--- src/rtl/keypad_pkg.sv ---
// Shared types and constants for the 4x4 keypad scanner.
package keypad_pkg;

  localparam int NUM_ROWS = 4;
  localparam int NUM_COLS = 4;
  localparam int KEY_W    = 8;

  typedef enum logic [1:0] {
    SCAN      = 2'd0,
    DEB_PRESS = 2'd1,
    HELD      = 2'd2,
    DEB_REL   = 2'd3
  } scan_state_t;

  function automatic logic onehot4(input logic [3:0] v);
    return (v != 4'd0) && ((v & (v - 4'd1)) == 4'd0);
  endfunction

endpackage

--- src/rtl/keypad_scanner_sync_2ff.sv ---
// Parameterised-width two-flop synchronizer; resets to all ones (idle pulled-up rows).
module sync_2ff #(
  parameter int WIDTH = 4
) (
  input  logic             clk,
  input  logic             reset,
  input  logic [WIDTH-1:0] i_d,
  output logic [WIDTH-1:0] o_q
);

  logic [WIDTH-1:0] r_meta;
  logic [WIDTH-1:0] r_sync;

  always_ff @(posedge clk) begin
    if (reset) begin
      r_meta <= '1;
      r_sync <= '1;
    end else begin
      r_meta <= i_d;
      r_sync <= r_meta;
    end
  end

  assign o_q = r_sync;

endmodule

--- src/rtl/keypad_scanner.sv ---
// 4x4 matrix keypad scanner with press/release debounce and first-key lock.
// Optional auto-repeat while held: define KEYPAD_AUTOREPEAT_EN.
module keypad_scanner
  import keypad_pkg::*;
#(
  parameter int SCAN_DIV        = 1000,
  parameter int DEBOUNCE_CYCLES = 20000,
  parameter int REPEAT_CYCLES   = 500000
) (
  input  logic                clk,
  input  logic                reset,
  input  logic [NUM_ROWS-1:0] row_n,
  output logic [NUM_COLS-1:0] col_n,
  output logic [KEY_W-1:0]    key_val,
  output logic                key_valid,
  output logic                key_held
);

  localparam int SLOT_W = $clog2(SCAN_DIV);
  localparam int DEB_W  = $clog2(DEBOUNCE_CYCLES);
  localparam logic [SLOT_W-1:0] SLOT_LAST = SLOT_W'(SCAN_DIV - 1);
  localparam logic [DEB_W-1:0]  DEB_LAST  = DEB_W'(DEBOUNCE_CYCLES - 1);

  // The sync latency of two cycles must settle inside one column slot.
  generate
    if (SCAN_DIV < 4 || DEBOUNCE_CYCLES < 2 || REPEAT_CYCLES < 2) begin : g_param_check
      $error("keypad_scanner: SCAN_DIV must be >= 4, DEBOUNCE/REPEAT >= 2");
    end
  endgenerate

  logic [NUM_ROWS-1:0] w_row_sync;
  logic [NUM_ROWS-1:0] w_rows_s;
  logic                w_cand_hit;

  scan_state_t         r_state;
  logic [NUM_COLS-1:0] r_col_n;
  logic [SLOT_W-1:0]   r_slot;
  logic [DEB_W-1:0]    r_deb;
  logic [KEY_W-1:0]    r_cand;
  logic [KEY_W-1:0]    r_key_val;
  logic                r_key_valid;
  logic                r_key_held;

`ifdef KEYPAD_AUTOREPEAT_EN
  localparam int REP_W = $clog2(REPEAT_CYCLES);
  localparam logic [REP_W-1:0] REP_LAST = REP_W'(REPEAT_CYCLES - 1);
  logic [REP_W-1:0] r_rep;
`endif

  sync_2ff #(.WIDTH(NUM_ROWS)) u_row_sync (
    .clk   (clk),
    .reset (reset),
    .i_d   (row_n),
    .o_q   (w_row_sync)
  );

  assign w_rows_s   = ~w_row_sync;
  assign w_cand_hit = |(w_rows_s & r_cand[KEY_W-1:NUM_COLS]);

  always_ff @(posedge clk) begin
    if (reset) begin
      r_state     <= SCAN;
      r_col_n     <= 4'b1110;
      r_slot      <= '0;
      r_deb       <= '0;
      r_cand      <= '0;
      r_key_val   <= '0;
      r_key_valid <= 1'b0;
      r_key_held  <= 1'b0;
`ifdef KEYPAD_AUTOREPEAT_EN
      r_rep       <= '0;
`endif
    end else begin
      r_key_valid <= 1'b0;
`ifdef KEYPAD_AUTOREPEAT_EN
      r_rep       <= '0;
`endif
      case (r_state)
        SCAN: begin
          if (r_slot == SLOT_LAST) begin
            r_slot <= '0;
            if (onehot4(w_rows_s)) begin
              r_cand  <= {w_rows_s, ~r_col_n};
              r_deb   <= '0;
              r_state <= DEB_PRESS;
            end else begin
              r_col_n <= {r_col_n[2:0], r_col_n[3]};
            end
          end else begin
            r_slot <= r_slot + SLOT_W'(1);
          end
        end
        DEB_PRESS: begin
          if (w_rows_s == r_cand[KEY_W-1:NUM_COLS]) begin
            if (r_deb == DEB_LAST) begin
              r_key_val   <= r_cand;
              r_key_valid <= 1'b1;
              r_key_held  <= 1'b1;
              r_state     <= HELD;
            end else begin
              r_deb <= r_deb + DEB_W'(1);
            end
          end else begin
            r_col_n <= {r_col_n[2:0], r_col_n[3]};
            r_state <= SCAN;
          end
        end
        HELD: begin
          if (!w_cand_hit) begin
            r_deb   <= '0;
            r_state <= DEB_REL;
          end
`ifdef KEYPAD_AUTOREPEAT_EN
          else if (r_rep == REP_LAST) begin
            r_key_valid <= 1'b1;
          end else begin
            r_rep <= r_rep + REP_W'(1);
          end
`endif
        end
        DEB_REL: begin
          if (w_cand_hit) begin
            r_state <= HELD;
          end else if (r_deb == DEB_LAST) begin
            r_col_n    <= {r_col_n[2:0], r_col_n[3]};
            r_key_held <= 1'b0;
            r_state    <= SCAN;
          end else begin
            r_deb <= r_deb + DEB_W'(1);
          end
        end
        default: r_state <= SCAN;
      endcase
    end
  end

  assign col_n     = r_col_n;
  assign key_val   = r_key_val;
  assign key_valid = r_key_valid;
  assign key_held  = r_key_held;

endmodule

--- config.mk ---
export PLATFORM = asap7
export DESIGN_NAME = keypad_scanner
export DESIGN_NICKNAME = d
export VERILOG_FILES = /design/src/rtl/keypad_pkg.sv /design/src/rtl/keypad_scanner_sync_2ff.sv /design/src/rtl/keypad_scanner.sv
export SDC_FILE = /design/constraint.sdc
export NUM_CORES = 1
export LEC_CHECK = 0
export BUFFER_PORTS_ARGS = -buffer_cell BUFx2_ASAP7_75t_R
export CORE_MARGIN = 1
export CORE_UTILIZATION = 54
export CORNER = BC
export CTS_CLUSTER_DIAMETER = 50
export CTS_CLUSTER_SIZE = 24
export DETAILED_ROUTE_END_ITERATION = 12
export PLACE_DENSITY_LB_ADDON = 0.08
export RECOVER_POWER = 25
export SLEW_MARGIN = 20
export SYNTH_ARGS = -nofsm -noshare
export SYNTH_HDL_FRONTEND = slang
export SYNTH_SLANG_ARGS = --single-unit
--- constraint.sdc ---
# times in ps, capacitances in fF
create_clock -name clk -period 250 [get_ports clk]
set_clock_uncertainty 5 [all_clocks]
set_input_delay 25 -clock clk [delete_from_list [all_inputs] [get_ports clk]]
set_output_delay 25 -clock clk [all_outputs]
set_load 1 [all_outputs]
--- asap7_excerpts/config.mk ---
# Excerpt of asap7/config.mk
# A value set with ?= is a default, which the design's own settings replace.
export DONT_USE_CELLS          = *x1p*_ASAP7* *xp*_ASAP7*
export DONT_USE_CELLS          += SDF* ICG*
export MIN_ROUTING_LAYER       ?= M2
export MIN_CLK_ROUTING_LAYER   ?= M4
export MAX_ROUTING_LAYER       ?= M7
--- asap7_excerpts/tech.lef ---
# Excerpt of asap7/lef/asap7_tech_1x_201209.lef
LAYER M2
  TYPE ROUTING ;
  DIRECTION HORIZONTAL ;
  WIDTH 0.018 ;
  PITCH 0.045 0.036 ;
END M2
LAYER M3
  TYPE ROUTING ;
  DIRECTION VERTICAL ;
  PITCH 0.036 ;
  WIDTH 0.018 ;
END M3
LAYER M4
  TYPE ROUTING ;
  DIRECTION HORIZONTAL ;
  PITCH 0.048 ;
  WIDTH 0.024 ;
END M4
LAYER M5
  TYPE ROUTING ;
  DIRECTION VERTICAL ;
  PITCH 0.048 ;
  WIDTH 0.024 ;
END M5
LAYER M6
  TYPE ROUTING ;
  DIRECTION HORIZONTAL ;
  PITCH 0.064 ;
  WIDTH 0.032 ;
END M6
LAYER M7
  TYPE ROUTING ;
  DIRECTION VERTICAL ;
  PITCH 0.064 ;
  WIDTH 0.032 ;
  TYPE ROUTING ;
  DIRECTION VERTICAL ;
END M7
# Excerpt of asap7/lef/asap7sc7p5t_28_R_1x_220121a.lef
SITE asap7sc7p5t
  CLASS CORE ;
  SIZE 0.054 BY 0.270 ;
END asap7sc7p5t
--- asap7_excerpts/setRC.tcl ---
# Excerpt of asap7/setRC.tcl
# kohm/um and fF/um, for estimates until the routed wires are extracted.
set_layer_rc -layer M2 -resistance 4.62311E-02 -capacitance 1.84542E-01
set_layer_rc -layer M3 -resistance 3.63251E-02 -capacitance 1.53955E-01
set_layer_rc -layer M4 -resistance 2.03083E-02 -capacitance 1.89434E-01
set_layer_rc -layer M5 -resistance 1.93005E-02 -capacitance 1.71593E-01
set_layer_rc -layer M6 -resistance 1.18619E-02 -capacitance 1.76146E-01
set_layer_rc -layer M7 -resistance 1.25311E-02 -capacitance 1.47030E-01
set_wire_rc -signal -resistance 3.23151E-02 -capacitance 1.73323E-01
set_wire_rc -clock -resistance 5.13971E-02 -capacitance 1.44549E-01
--- asap7_excerpts/cells.lib ---
/* Parts of the Liberty data used for synthesis and timing (excerpt, values as in the source).
   Cells: for some kinds of gate, the type with the most total area after synthesis of run 1. Some
   cells of the worst setup path after synthesis of run 1 are included. Delay tables are given for
   some arcs of that path, cut to the rows and columns near its slews and loads. Further tables are
   examples, with their first few index points only. Units and nominal conditions, the same in each
   file, are given once. Everything else is left out. */
/* asap7/lib/NLDM/asap7sc7p5t_INVBUF_RVT_FF_nldm_220122.lib.gz */
library (asap7sc7p5t_INVBUF_RVT_FF_nldm_211120) {
  delay_model : table_lookup;
  capacitive_load_unit (1,ff);
  leakage_power_unit : "1pW";
  time_unit : "1ps";
  voltage_unit : "1V";
  input_threshold_pct_fall : 50;
  input_threshold_pct_rise : 50;
  nom_temperature : 0;
  nom_voltage : 0.77;
  output_threshold_pct_fall : 50;
  output_threshold_pct_rise : 50;
  slew_lower_threshold_pct_fall : 10;
  slew_lower_threshold_pct_rise : 10;
  slew_upper_threshold_pct_fall : 90;
  slew_upper_threshold_pct_rise : 90;
  operating_conditions (PVT_0P77V_0C) {
    process : 1;
    temperature : 0;
    voltage : 0.77;
  }
  lu_table_template (delay_template_7x7_x1) {
    variable_1 : input_net_transition;
    variable_2 : total_output_net_capacitance;
  }
  cell (BUFx6f_ASAP7_75t_R) {
    area : 0.1458;
    pin (Y) {
      direction : output;
      function : "A";
      timing () {
        related_pin : "A";
        timing_sense : positive_unate;
        timing_type : combinational;
        cell_rise (delay_template_7x7_x1) {
          index_1 ("10, 20, 40");
          index_2 ("5.76, 11.52, 23.04");
          values ( \
            "14.4453, 17.3573, 22.7503", \
            "17.0001, 19.9247, 25.3504", \
            "20.5212, 23.5191, 28.9429" \
          );
        }
      }
    }
    pin (A) {
      direction : input;
      capacitance : 1.33316;
      rise_capacitance : 1.33316;
      fall_capacitance : 1.32962;
    }
  }
  cell (INVx1_ASAP7_75t_R) {
    area : 0.04374;
    leakage_power () {
      value : 32.6162;
    }
    pin (Y) {
      direction : output;
      function : "!A";
    }
    pin (A) {
      direction : input;
      capacitance : 0.683716;
      rise_capacitance : 0.683678;
      fall_capacitance : 0.683716;
    }
  }
}
/* asap7/lib/NLDM/asap7sc7p5t_OA_RVT_FF_nldm_211120.lib.gz */
library (asap7sc7p5t_OA_RVT_FF_nldm_211120) {
  cell (OA211x2_ASAP7_75t_R) {
    area : 0.11664;
    leakage_power () {
      value : 109.87;
    }
    pin (Y) {
      direction : output;
      function : "(A1 * B * C) + (A2 * B * C)";
    }
    pin (A1) {
      direction : input;
      capacitance : 0.541166;
      rise_capacitance : 0.536639;
      fall_capacitance : 0.541166;
    }
    pin (A2) {
      direction : input;
      capacitance : 0.570419;
      rise_capacitance : 0.570067;
      fall_capacitance : 0.570419;
    }
    pin (B) {
      direction : input;
      capacitance : 0.437017;
      rise_capacitance : 0.437017;
      fall_capacitance : 0.430291;
    }
    pin (C) {
      direction : input;
      capacitance : 0.447261;
      rise_capacitance : 0.447261;
      fall_capacitance : 0.439142;
    }
  }
}
/* asap7/lib/NLDM/asap7sc7p5t_SIMPLE_RVT_FF_nldm_211120.lib.gz */
library (asap7sc7p5t_SIMPLE_RVT_FF_nldm_250407) {
  lu_table_template (delay_template_7x7) {
    variable_1 : input_net_transition;
    variable_2 : total_output_net_capacitance;
  }
  cell (AND3x1_ASAP7_75t_R) {
    area : 0.08748;
    pin (Y) {
      direction : output;
      function : "(A * B * C)";
      timing () {
        related_pin : "B";
        timing_sense : positive_unate;
        timing_type : combinational;
        cell_rise (delay_template_7x7) {
          index_1 ("10, 20, 40");
          index_2 ("0.72, 1.44");
          values ( \
            "17.7186, 20.3156", \
            "19.5793, 22.1907", \
            "22.2795, 24.9614" \
          );
        }
      }
    }
    pin (A) {
      direction : input;
      capacitance : 0.653322;
      rise_capacitance : 0.652422;
      fall_capacitance : 0.653322;
    }
    pin (B) {
      direction : input;
      capacitance : 0.612447;
      rise_capacitance : 0.612447;
      fall_capacitance : 0.601276;
    }
    pin (C) {
      direction : input;
      capacitance : 0.645417;
      rise_capacitance : 0.645417;
      fall_capacitance : 0.633478;
    }
  }
  cell (NAND2x1_ASAP7_75t_R) {
    area : 0.08748;
    cell_leakage_power : 73.0228;
    leakage_power () {
      value : 73.0228;
    }
    pin (Y) {
      direction : output;
      function : "(!A) + (!B)";
    }
    pin (A) {
      direction : input;
      capacitance : 1.07898;
      rise_capacitance : 1.07898;
      fall_capacitance : 1.04531;
    }
    pin (B) {
      direction : input;
      capacitance : 1.08055;
      rise_capacitance : 1.07894;
      fall_capacitance : 1.08055;
    }
  }
  cell (NOR2x1_ASAP7_75t_R) {
    area : 0.08748;
    pin (Y) {
      direction : output;
      function : "(!A * !B)";
      timing () {
        related_pin : "A";
        timing_sense : negative_unate;
        timing_type : combinational;
        cell_rise (delay_template_7x7) {
          index_1 ("20, 40");
          index_2 ("0.72, 1.44, 2.88");
          values ( \
            "9.68593, 12.0373, 16.2116", \
            "11.8207, 14.7139, 19.708" \
          );
        }
      }
    }
    pin (A) {
      direction : input;
      capacitance : 1.08944;
      rise_capacitance : 1.05275;
      fall_capacitance : 1.08944;
    }
    pin (B) {
      direction : input;
      capacitance : 1.10419;
      rise_capacitance : 1.10419;
      fall_capacitance : 1.10223;
    }
  }
  cell (OR5x1_ASAP7_75t_R) {
    area : 0.11664;
    pin (Y) {
      direction : output;
      function : "(A) + (B) + (C) + (D) + (E)";
      timing () {
        related_pin : "B";
        timing_sense : positive_unate;
        timing_type : combinational;
        cell_fall (delay_template_7x7) {
          index_1 ("20, 40, 80");
          index_2 ("2.88, 5.76");
          values ( \
            "38.9584, 47.469", \
            "43.0967, 51.6327", \
            "49.5397, 58.2588" \
          );
        }
      }
    }
    pin (A) {
      direction : input;
      capacitance : 0.56734;
      rise_capacitance : 0.56734;
      fall_capacitance : 0.565436;
    }
    pin (B) {
      direction : input;
      capacitance : 0.522478;
      rise_capacitance : 0.511084;
      fall_capacitance : 0.522478;
    }
    pin (C) {
      direction : input;
      capacitance : 0.520474;
      rise_capacitance : 0.508527;
      fall_capacitance : 0.520474;
    }
    pin (D) {
      direction : input;
      capacitance : 0.52088;
      rise_capacitance : 0.508005;
      fall_capacitance : 0.52088;
    }
    pin (E) {
      direction : input;
      capacitance : 0.561649;
      rise_capacitance : 0.547954;
      fall_capacitance : 0.561649;
    }
  }
}
/* asap7/lib/NLDM/asap7sc7p5t_SEQ_RVT_FF_nldm_220123.lib */
library (asap7sc7p5t_SEQ_RVT_FF_nldm_220123) {
  lu_table_template (delay_template_7x7) {
    variable_1 : input_net_transition;
    variable_2 : total_output_net_capacitance;
  }
  power_lut_template (passive_power_template_7x1) {
    variable_1 : input_transition_time;
  }
  cell (DFFHQNx1_ASAP7_75t_R) {
    area : 0.2916;
    leakage_power () {
      value : 150.698;
    }
    pin (QN) {
      direction : output;
      function : "IQN";
      timing () {
        related_pin : "CLK";
        timing_sense : non_unate;
        timing_type : rising_edge;
        cell_fall (delay_template_7x7) {
          index_1 ("5, 10");
          index_2 ("1.44, 2.88, 5.76");
          values ( \
            "35.789, 41.5655, 50.4255", \
            "37.3171, 43.095, 51.954" \
          );
        }
      }
    }
    pin (CLK) {
      direction : input;
      capacitance : 0.52201;
      rise_capacitance : 0.517449;
      fall_capacitance : 0.52201;
      internal_power () {
        when : "(!D * !QN)";
        fall_power (passive_power_template_7x1) {
          index_1 ("5, 10, 20");
          values ( \
            "0.729938, 0.724046, 0.718802" \
          );
        }
      }
    }
    pin (D) {
      direction : input;
      capacitance : 0.62135;
      rise_capacitance : 0.62135;
      fall_capacitance : 0.619256;
    }
    ff (IQN,IQNN) {
      clocked_on : "CLK";
      next_state : "!D";
    }
  }
}
# Word level (Yosys, flattened, before mapping)
# Index checks and enable logic that the tools add are counted.
[word_totals] regBits=57 latch_bits=0 ram_bits=0 romBits=0 input_bits=6 output_inout_bits=14 wordCells=78 n_memories=0
[classes] n_addsub=3 mul=0 n_div=0 n_lt_le_gt_ge=0 n_eq_ne=17 n_shift=0 mux=28 bitwise=6 n_reduce_logical=14
[op_table] cell="15-bit two-way mux" n=6
[op_table] cell="15-bit one-hot mux with 4 select lines" n=1
[op_table] cell="4-bit two-way mux" n=5
[op_table] cell="2-bit inequality test (second input constant)" n=9
[op_table] cell="15-bit by 1-bit adder with 15-bit output (second input constant)" n=1
[op_table] cell="15-bit == test (second input constant)" n=1
[op_table] cell="5-bit AND reduction" n=3
[op_table] cell="2-bit two-way mux" n=7
[op_table] cell="4-bit one-hot mux with 3 select lines" n=1
[op_table] cell="10-bit by 1-bit adder with 10-bit output (second input constant)" n=1
[op_table] cell="10-bit == test (second input constant)" n=1
[op_table] cell="10-bit two-way mux" n=1
[op_table] cell="4-bit bitwise AND" n=2
[op_table] cell="4-bit inverter" n=2
[op_table] cell="2-bit one-hot mux with 4 select lines" n=1
[op_table] cell="3-bit inequality test (second input constant)" n=2
[op_table] cell="3-bit AND reduction" n=2
[op_table] cell="6-bit AND reduction" n=1
[op_table] cell="1-bit two-way mux" n=5
[op_table] cell="2-bit == test (second input constant)" n=2
[op_table] cell="4-bit == test" n=1
[op_table] cell="4-bit zero test" n=1
[op_table] cell="4-bit nonzero test" n=1
[op_table] cell="4-bit OR reduction" n=1
[op_table] cell="other kinds (9)" n=10

# Longest topological paths before layout
# Gate-level depths: netlist of run 1.
[logic_depth] depth_word=8 mapped_depth=9 ltp_nobuf=6

# Modules after synthesis
# From an unflattened synthesis of run 1, not the netlist that was laid out.
[hier_totals] hier_cells=327 hier_area_um2=42.107
[by_module_without_submodules] mod="keypad_scanner" n_inst=1 cells_each=306 area_per_inst_um2=38.579 seq_area_each_um2=14.288
[by_module_without_submodules] mod="sync_2ff" n_inst=1 cells_each=21 area_per_inst_um2=3.528 seq_area_each_um2=2.333

# Worst setup path before layout of run 1
# OpenSTA, ideal clock, no wires.
[synth_path] path_kind="reg2reg" from="register r_deb[1]" to="register r_deb[5]" setup_time_ps=15.2 arrival_time_ps=235.1 required_ps=229.8 setup_slack_ps=-5.3 path_stages_with_launch=9 path_buffers=2 synth_period_minus_slack_ps=255.3 path_cell_list="DFFHQNx1 > OR5x1 > OR5x1 > NOR2x1 > OR3x1 > BUFx6f > AND3x1 > BUFx3 > OA31x2"
[synth_via] elab_chain_len=4 word_cells_on_any_way=6 cone_classes="add/sub: 1; eq/ne: 1; mux: 4"
[synth_lines] item="start, declared" line="keypad_scanner.sv:38" rtl="logic [DEB_W-1:0] r_deb;"
[synth_lines] item="start signal, assigned" line="keypad_scanner.sv:101" rtl="r_deb <= r_deb + DEB_W'(1);"
[synth_lines] item="start signal, assigned" line="keypad_scanner.sv:129" rtl="r_deb <= r_deb + DEB_W'(1);"
[synth_lines] item="15-bit by 1-bit adder with 15-bit output or 15-bit == test (tied branches)"
[synth_lines] item="15-bit two-way mux (*)" line="keypad_scanner.sv:95, keypad_scanner.sv:124"
[synth_lines] item="15-bit two-way mux, on equally long branches" line="keypad_scanner.sv:122, keypad_scanner.sv:94"
[synth_lines] item="15-bit one-hot mux with 4 select lines (*)" line="keypad_scanner.sv:78" rtl="case (r_state)"
# Every way passes the cells marked *; elsewhere a longest branch is shown, timed or not. The select of a mux whose other input is x is not followed.
# A chain may end at the register's enable or synchronous reset.

# Final worst setup path of run 1
[layout_path] from="register u_row_sync.r_sync[2], in the netlist u_row_sync.o_q[2]" to="register r_deb[11]"
[layout_via] elab_chain_len=7 word_cells_on_any_way=14 cone_classes="add/sub: 1; eq/ne: 5; bitwise: 3; reduce/logical: 5"
[layout_lines] item="start, declared" line="keypad_scanner_sync_2ff.sv:12" rtl="logic [WIDTH-1:0] r_sync;"
[layout_lines] item="start signal, assigned" line="keypad_scanner_sync_2ff.sv:20" rtl="r_sync <= r_meta;"
[layout_lines] item="4-bit inverter (*)" line="keypad_scanner.sv:57" rtl="assign w_rows_s = ~w_row_sync;"
[layout_lines] item="4-bit by 1-bit subtractor with 4-bit output" line="keypad_pkg.sv:16" rtl="return (v != 4'd0) && ((v & (v - 4'd1)) == 4'd0);"
[layout_lines] item="4-bit bitwise AND" line="keypad_pkg.sv:16"
[layout_lines] item="4-bit zero test" line="keypad_pkg.sv:16"
[layout_lines] item="1-bit logical AND" line="keypad_pkg.sv:16"
[layout_lines] item="2-bit inequality test (no source line)"
[layout_lines] item="5-bit AND reduction (no source line) (*)"
# Every way passes the cells marked *; elsewhere a longest branch is shown, timed or not.

# Use of the excerpt's cells after synthesis of run 1
[synth_cells_by_type] cell_type="DFFHQNx1" n=57 total_area_um2=16.621
[synth_cells_by_type] cell_type="NAND2x1" n=28 total_area_um2=2.449
[synth_cells_by_type] cell_type="OA211x2" n=19 total_area_um2=2.216
[synth_cells_by_type] cell_type="INVx1" n=39 total_area_um2=1.706
[synth_cells_by_type] cell_type="AND3x1" n=8 total_area_um2=0.700
[synth_cells_by_type] cell_type="NOR2x1" n=8 total_area_um2=0.700
[synth_cells_by_type] cell_type="OR5x1" n=6 total_area_um2=0.700
[synth_cells_by_type] cell_type="BUFx6f" n=3 total_area_um2=0.437
[synth_cells_by_type] cell_type="types not in the excerpt (28)" n=139 total_area_um2=15.586
[synth_cells_by_type] cell_type="all cells" n=307 total_area_um2=41.116

# Worst setup path after synthesis of run 1, arc by arc
# OpenSTA, ideal clock, no wires.
[synth_launch] path_kind="reg2reg" launch_clk_at_ps=0.0
[synth_arcs] cell_type="DFFHQNx1" arc="CLK -> QN" edges="rise -> fall" in_slew_ps=0.0 load_cap_fF=4.57 arc_delay_ps=45.2 t_out_ps=45.2
[synth_arcs] cell_type="OR5x1" arc="B -> Y" edges="fall -> fall" in_slew_ps=32.7 load_cap_fF=4.08 arc_delay_ps=45.1 t_out_ps=90.4
[synth_arcs] cell_type="OR5x1" arc="D -> Y" edges="fall -> fall" in_slew_ps=28.5 load_cap_fF=2.68 arc_delay_ps=42.4 t_out_ps=132.8
[synth_arcs] cell_type="NOR2x1" arc="A -> Y" edges="fall -> rise" in_slew_ps=21.7 load_cap_fF=1.78 arc_delay_ps=13.3 t_out_ps=146.0
[synth_arcs] cell_type="OR3x1" arc="B -> Y" edges="rise -> rise" in_slew_ps=17.1 load_cap_fF=1.33 arc_delay_ps=15.3 t_out_ps=161.3
[synth_arcs] cell_type="BUFx6f" arc="A -> Y" edges="rise -> rise" in_slew_ps=10.5 load_cap_fF=7.61 arc_delay_ps=15.5 t_out_ps=176.8
[synth_arcs] cell_type="AND3x1" arc="B -> Y" edges="rise -> rise" in_slew_ps=11.0 load_cap_fF=0.69 arc_delay_ps=17.8 t_out_ps=194.6
[synth_arcs] cell_type="BUFx3" arc="A -> Y" edges="rise -> rise" in_slew_ps=9.2 load_cap_fF=7.40 arc_delay_ps=18.9 t_out_ps=213.6
[synth_arcs] cell_type="OA31x2" arc="A2 -> Y" edges="rise -> rise" in_slew_ps=17.9 load_cap_fF=0.62 arc_delay_ps=21.5 t_out_ps=235.1
[synth_capture] arrival_time_ps=235.1 required_ps=229.8 setup_slack_ps=-5.3

==> results of run 1 <==
## cell type report
| class | instances | area, µm² | share of cell area |
|---|---|---|---|
| repair buffers | 53 | 4.257 | 0.08897 |
| well taps | 64 | 1.866 | 0.03900 |
| inverters | 40 | 1.750 | 0.03656 |
| multi-input cells | 194 | 21.27 | 0.4445 |
| flip-flops and latches | 57 | 16.62 | 0.3473 |
| clock buffers | 13 | 1.793 | 0.03748 |
| clock inverters | 3 | 0.2916 | 0.006094 |
## metal layers
layer / vias up / share of wire / GRT usage
M1: 1167 / - / -
M2: 1498 / 0.44 / 0.1805
M3: 116 / 0.46 / 0.1418
M4: 20 / 0.076 / 0.02236
M5: 0 / 0.026 / 0.02888
M6: 0 / 0 / 0
M7: - / 0 / 0
## kinds of logic after synthesis
family	count (synthesis)	share of synthesized area
AOI/OAI and AO/OA	74	0.2234
xor gates and xnor gates	9	0.03511
buffers and inverters	56	0.07837
DFF	57	0.4043
and+or+nand+nor	111	0.2589
## flip-flops by register name (all words and copies together), names as in the netlist
signal             flops
u_row_sync.o_q         4
u_row_sync.r_meta      4
r_slot                10
key_valid              1
r_state                2
key_val                8
col_n                  4
r_deb                 15
key_held               1
r_cand                 8
## critical path: stages, from the launching register on
cell and delay, ps:
DFFHQNx1 54, XNOR2x2 30, OR3x1 22, OA33x2 35
OR3x1 25, AND3x1 33, AO32x1 32
## repair_timing
| action | in CTS | in global routing |
|---|---|---|
| gates resized for setup | 0 | 0 |
| endpoints found under the hold margin | 4 | 0 |
| hold buffers | 8 | 0 |
## power groups by stage
| stage | clock network, mW | registers, mW | logic (mW) |
|---|---|---|---|
| 2_1_floorplan | 0 | 0.365 | 0.0282 |
| 3_3_place_gp | 0 | 0.364 | 0.0336 |
| 3_5_place_dp | 0 | 0.364 | 0.0340 |
| 4_1_cts | 0.338 | 0.350 | 0.0366 |
| 5_1_grt | 0.351 | 0.351 | 0.0377 |
| 6_report | 0.336 | 0.350 | 0.0361 |
## path summary, 6_finish.rpt
kind	start	end	slack [ps]
max reg2reg	u_row_sync.o_q[2]	r_deb[11]	11
max	u_row_sync.o_q[2]	r_deb[11]	11
min reg2reg	u_row_sync.r_meta[1]	u_row_sync.o_q[1]	22
min	row_n[3]	u_row_sync.r_meta[3]	10
## cells in the final DEF (no fill, tap or decap), types with 3 or more instances in the layout
cell	instances
AO21x1	14
OAI21x1	11
OR2x2	8
BUFx3	22
AO32x1	6
NOR2x1	8
OR5x1	6
OA21x2	8
NAND3x1	3
OA211x2	19
XNOR2x2	7
OR4x1	12
BUFx2	39
INVx1	40
AND3x1	8
DFFHQNx1	57
OR3x1	18
AND2x2	11
OA31x2	7
BUFx12	3
NAND2x1	28
==> qor.csv, run 1 <==
metric;value;unit
dpl cell area;45.24;µm²
clk buf depth;2;
synthesized cell area;41.12;µm²
Post-route DRC;0;
Initial Util;0.5474;
PnR worst setup slack;11.38;ps
Power Internal;0.5555;mW
Commonest cells post-synth;DFFHQNx1 (57), INVx1 (39), NAND2x1 (28), OA211x2 (19), OR3x1 (18);
RSZ-0062 raised after global routing;false;
power share of the clock group;0.465;
M3 Wirelength;303;µm
sw power;0.1673;mW
worst-margin pin slew;90.92;ps
cell with the most instances after synthesis;DFFHQNx1;
count of boundary I/O pins;20;
Num Clock Sinks;57;
Setup WS pre-CTS;8.051;ps
Leak;33.29;nW
CP Class;reg -> reg;
fill count;414;
port bufs;19;
layout cell share with drive strength beyond 1;0.3917;
Die Ht;10.73;µm
Hold WS;9.878;ps
Seq cells post-synth;57;
post-layout util;0.6370;
Max Fclk;4191;MHz
Crit path arrival time;278;ps
largest net degree at the start of global routing;34;
row count;32;
Post-synth ARST share;0;
DIE WIDTH;10.73;µm
root buf cell;BUFx2;
Yosys top cell by area;DFFHQNx1;
All-Layer GR Usage;0.07595;
sequential share of power;0.485;
M4 Routed Length;50;µm
grt ovf;0;
Area contributors post-synth;DFFHQNx1 (40%), NAND2x1 (6.0%), OA211x2 (5.4%);
first-pass GRT wire length;1112;µm
Post-DRT Antenna Nets;0;
outcome;completed;
FF-to-FF path depth;6;
Die Area;115.0;µm²
placed cells;400;
Layout Nets;361;
period utilisation layout;0.9545;
GPL Wtd Cong;0.5355;
Crit. End Element;flop;
Avg WL per Cell;1.559;µm
Synth cell types;36;
DRT iter0 DRCs;49;
max-cap violations;0;
core region area;75.12;µm²
min Tclk post-route;238.6;ps
Comb pwr share;0.050;
final hold vios;0;
Final Setup Violations;0;
Worst-path clk slew;24;ps
# diodes;0;
Main synth FF type;DFFHQNx1;
Max FO, Critical Path;9;
H-tree levels;3;
total CTS buffers;9;
Detailed Place HPWL;480.1;µm
Max Slew Vio Count;0;
Peak VDD IR;0.004129;V
sequential share of the synthesized area;0.4043;
Min-Delay Path Class;in -> reg;
postcts setup bufs;0;
total power draw;0.7229;mW
Cell Count, Final, Fillers Out;424;
Net Sw Frac;0.2315;
hold depth;4;
vias in the first global route;2594;
Synth top area share;0.4043;
Worst-Skew Late Latency;46;ps
Slew headroom;0.7159;
Mapped Nets;313;
Syn Inst Count;307;
Setup Total Neg Slack;0;ps
Worst EP required;290;ps
Detailed Route WL;661;µm
Via Count;2801;
CTS tree;built;
fin area;47.85;µm²
Synth-to-Final Area Change;16.38;%
drt pass-1 iters;3;
vias per cell;6.606;
Startpoint Class;flop;
Pwr per Cell Area;15110;nW/µm²
M2 wire length;290;µm
mean post-synth cell area;0.1339;µm²
Syn. warnings;1;
No activity file was read; power rests on OpenSTA's default activity.
==> inputs of run 2 (changes only) <==
- CORE_UTILIZATION: 54 -> 55
- PLACE_DENSITY_LB_ADDON: 0.08 -> 0.12
- clock period: 250 -> 230 ps (I/O delays scaled with it)
==> run 2 against run 1 <==
The flow now finishes with violations (setup timing). Wire length increased by 4.4%. Global-route usage rose by 0.30 points. Sequential power is 8.6% higher.
==> qor.csv, run 2 (synthesized netlist as in run 1, its figures left out) <==
metric;value;unit
outcome;complete, but fails checks;
failing checks;setup timing;
# diodes;0;
total CTS buffers;9;
Worst-path clk slew;23;ps
max-cap violations;0;
largest net degree at the start of global routing;28;
Via Count;2855;
Setup Total Neg Slack;-28.42;ps
Top Registers;r_deb: 15 flops, r_slot: 10 flops;
final hold vios;0;
DIE WIDTH;10.65;µm
Initial Util;0.5721;
layout cell share with drive strength beyond 1;0.4240;
max FFs per register;15;
total power draw;0.8124;mW
port bufs;19;
Die Ht;10.65;µm
Worst-Skew Late Latency;45;ps
Die Area;113.3;µm²
Max Slew Vio Count;0;
Detailed Place HPWL;498.6;µm
Num Clock Sinks;57;
Post-DRT Antenna Nets;0;
Layout Nets;376;
Pwr per Cell Area;16380;nW/µm²
fill count;410;
RSZ-0062 raised after global routing;true;
root buf cell;BUFx2;
vias in the first global route;2669;
Slew headroom;0.7805;
PnR worst setup slack;-4.268;ps
Leak;36.06;nW
Worst EP required;261;ps
row count;31;
Max FO, Critical Path;9;
Post-route DRC;0;
M3 Wirelength;316;µm
count of boundary I/O pins;20;
core region area;71.86;µm²
H-tree levels;3;
Avg WL per Cell;1.579;µm
power share of the clock group;0.478;
CTS tree;built;
DRT iter0 DRCs;115;
Crit. End Element;flop;
worst-margin pin slew;70.23;ps
most frequent cells in the layout;DFFHQNx1 (56), INVx1 (39), BUFx2 (39);
CP Class;reg -> reg;
Startpoint Class;flop;
sequential share of power;0.468;
most common cell after layout, fill and taps aside;DFFHQNx1;
M4 Routed Length;59;µm
Net Sw Frac;0.2088;
All-Layer GR Usage;0.07897;
drt pass-1 iters;4;
Final Setup Violations;12;
Comb pwr share;0.054;
clk buf depth;2;
first-pass GRT wire length;1159;µm
min Tclk post-route;234.3;ps
M2 wire length;298;µm
GPL Wtd Cong;0.5157;
Biggest register;r_deb;
period utilisation layout;1.019;
Min-Delay Path Class;in -> reg;
vias per cell;6.533;
Max Fclk;4269;MHz
Detailed Route WL;690;µm
Power Internal;0.6427;mW
Synth-to-Final Area Change;20.64;%
Crit path arrival time;265;ps
sw power;0.1696;mW
Peak VDD IR;0.006482;V
grt ovf;0;
[run 2: changes by cell type in the layout (fill, tap and decap cells not counted), sizes merged]
cell / delta
BUF: +17
INV: -2
[run 2: final timing paths]
path	startpoint	endpoint	slack, ps	cells past startpoint
setup / recovery	r_deb[4]	r_deb[8]	-4	7
hold / removal	row_n[0]	u_row_sync.r_meta[0]	10	4
setup reg to reg	r_deb[4]	r_deb[8]	-4	7
hold reg to reg	u_row_sync.r_meta[1]	u_row_sync.o_q[1]	26	1
[run 2: power by group through the flow]
stage	clock network (mW)	registers, mW	logic (mW)
after floorplan	0	0.397	0.0307
after global placement	0	0.396	0.0395
after detailed placement	0	0.396	0.0399
after CTS	0.392	0.380	0.0429
after global routing	0.403	0.381	0.0458
final	0.388	0.380	0.0440
[run 2: per-stage QoR]
stage / hold slack [ps] / instances / setup WS (ps) / utilization / cell area, µm²
2_1_floorplan: 22.55 / 307 / -20.98 / - / 41.23
3_3_place_gp: 25.76 / 411 / -3.146 / 0.6470 / 46.50
3_5_place_dp: 25.91 / 411 / -3.484 / 0.6470 / 46.50
4_1_cts: 3.529 / 435 / -0.6853 / 0.6870 / 49.37
5_1_grt: 7.456 / 437 / -7.771 / 0.6902 / 49.60
6_report: 9.581 / 437 / -4.268 / 0.6902 / 49.60
[run 2: timing repair]
item | CTS | global route
setup buffers | 0 | 2
gates cloned | 0 | 0
hold buffers | 8 | 0
resized for setup | 1 | 2
pin swaps | 0 | 4
endpoints found under the hold margin | 4 | 0
setup endpoints to repair | 5 | 15
[run 2: layer usage]
layer | GRT usage | part of all wire | vias up
M1 | - | - | 1198
M3 | 0.1472 | 0.46 | 136
M4 | 0.02524 | 0.086 | 22
M7 | 0 | 0 | -
M2 | 0.1901 | 0.43 | 1499
M5 | 0.02363 | 0.022 | 0
M6 | 0 | 0 | 0
[run 2: worst max-delay path, cell delays in order (launching register included)]
cell	delay, ps
DFFHQNx1	42
OR5x1	42
OR5x1	42
NOR2x1	15
OR3x1	19
AND3x1	22
BUFx6f	17
OA31x2	20
[run 2: cell type report]
cell class	count	area, µm²	share of cell area
multi-input cells	194	21.29	0.4292
flip-flops and latches	57	16.64	0.3354
repair buffers	68	5.847	0.1179
clock buffers	15	2.187	0.04409
well taps	62	1.808	0.03645
inverters	40	1.764	0.03557
clock inverters	1	0.07290	0.001470
==> inputs of run 3 (changes only) <==
- CORE_ASPECT_RATIO: default -> 1.2
- CORE_UTILIZATION: 55 -> 45
==> run 3 against run 2 <==
The run now ends clean. First-iteration DRC count decreased by 63%. Fmax increased by 4.2%. Wire length increased by 5.2%. Die area increased by 18%. Highest routed layer unchanged.
==> qor.csv, run 3 (synthesized netlist as in run 1, its figures left out) <==
metric;value;unit
Via Count;2870;
sequential cell area;16.62;µm²
Min-Delay Path Class;in -> reg;
postcts setup bufs;0;
clk buf depth;2;
Avg WL per Cell;1.599;µm
Slew headroom;0.7947;
All-Layer GR Usage;0.07260;
Post-DRT Antenna Nets;0;
first-pass GRT wire length;1212;µm
core region area;89.20;µm²
Initial Util;0.4609;
Layout Nets;379;
outcome;completed;
vias in the first global route;2772;
port bufs;19;
CP Class;reg -> reg;
Global Route M2 Usage;0.1446;
grt ovf;0;
largest net degree at the start of global routing;24;
Net Sw Frac;0.2227;
Startpoint Class;flop;
max-cap violations;0;
RSZ-0062 raised after global routing;false;
Peak VDD IR;0.004469;V
Final Setup Violations;0;
Comb pwr share;0.058;
vias per cell;6.322;
Max Fclk;4446;MHz
row count;38;
H-tree levels;3;
most common cell after layout, fill and taps aside;DFFHQNx1;
Crit. End Element;flop;
CP dominant cell by count;OR5x1;
Max Slew Vio Count;0;
GR Layer Usage M4;0.02131;
# diodes;0;
worst-margin pin slew;65.69;ps
power share of the clock group;0.455;
Worst-Skew Late Latency;47;ps
Leak;35.71;nW
most frequent cells in the layout;DFFHQNx1 (57), BUFx2 (42), INVx1 (39);
total power draw;0.7810;mW
DRT iter0 DRCs;43;
fill count;496;
Detailed Route WL;726;µm
sequential share of power;0.486;
gr busiest metal;M3;
Detailed Place HPWL;526.9;µm
layout cell share with drive strength beyond 1;0.4233;
CTS tree;built;
Worst path top cell family by delay;simple AND/OR/NAND/NOR gates;
Worst EP required;273;ps
Setup Total Neg Slack;0;ps
Post-route DRC;0;
FF-to-FF path depth;6;
slowest CP cell;DFFHQNx1;
Power Internal;0.6070;mW
Die Area;133.7;µm²
count of boundary I/O pins;20;
min Tclk post-route;224.9;ps
final hold vios;0;
Die Ht;12.47;µm
max FFs per register;15;
CP Buf/Inv Count;0;
Crit path arrival time;268;ps
total CTS buffers;9;
GPL Wtd Cong;0.5594;
critical path depth in cells;6;
Num Clock Sinks;57;
drt pass-1 iters;4;
Top Registers;r_deb: 15 flops, r_slot: 10 flops;
GR Util M3;0.1523;
DIE WIDTH;10.73;µm
Max FO, Critical Path;5;
Multi-input gate area;21.27;µm²
sw power;0.1740;mW
period utilisation layout;0.9779;
cell chain of the critical path;OR5x1 -> OR5x1 -> OR4x2 -> OR3x1 -> AO32x1 -> OA21x2;
Worst-path clk slew;23;ps
number of gates resized after CTS;0;
hold depth;4;
Synth-to-Final Area Change;21.42;%
CP peak stage delay;40;ps
Pwr per Cell Area;15640;nW/µm²
root buf cell;BUFx2;
Biggest register;r_deb;
[run 3: power groups by stage]
stage	sequential [mW]	combinational (mW)	clock (mW)
after global routing	0.380	0.0474	0.373
after detailed placement	0.395	0.0416	0
after CTS	0.380	0.0454	0.358
after global placement	0.395	0.0415	0
final	0.380	0.0455	0.356
after floorplan	0.397	0.0307	0
[run 3: worst paths after layout]
| kind | startpoint | to | slack (ps) |
|---|---|---|---|
| max | r_deb[4] | r_deb[14] | 5 |
| max reg2reg | r_deb[4] | r_deb[14] | 5 |
| min reg2reg | u_row_sync.r_meta[2] | u_row_sync.o_q[2] | 25 |
| min | row_n[2] | u_row_sync.r_meta[2] | 7 |
[run 3: final cells by class]
cell class | instances | area share
tap | 76 | 0.04439
sequential | 57 | 0.3329
multi-input combinational | 194 | 0.4261
inverter | 40 | 0.03534
timing repair buffer | 71 | 0.1209
clock buffer | 14 | 0.03738
clock inverter | 2 | 0.002921
[run 3: timing repair]
action                     4_1_cts  5_1_grt
setup endpoints to repair        0        0
hold endpoints to repair         8        1
hold buffers                    10        1
[run 3: worst reg2reg max path: cells and delay by family, from the launching register on]
| kind | cells | stage delay [ps] |
|---|---|---|
| simple gates | 4 | 141 |
| flops | 1 | 40 |
| compound gates | 2 | 40 |
[run 3: per-layer routing]
layer  up-vias  wire length [µm]
M6           0                 0
M7           -                 0
M2        1534               282
M4          27                45
M1        1203                 -
M3         106               372
M5           0                26
[run 3: stage by stage]
stage / hold WS, ps / cell area (µm²) / setup slack (ps) / instances / util
after global routing: 3.315 / 49.92 / 0.1460 / 454 / 0.5597
after CTS: 0.5001 / 49.88 / 4.954 / 453 / 0.5592
after floorplan: 22.55 / 41.23 / -20.98 / 307 / -
final: 6.749 / 49.92 / 5.076 / 454 / 0.5597
after global placement: 25.46 / 47.14 / 1.725 / 427 / 0.5284
after detailed placement: 25.61 / 47.14 / 1.744 / 427 / 0.5284
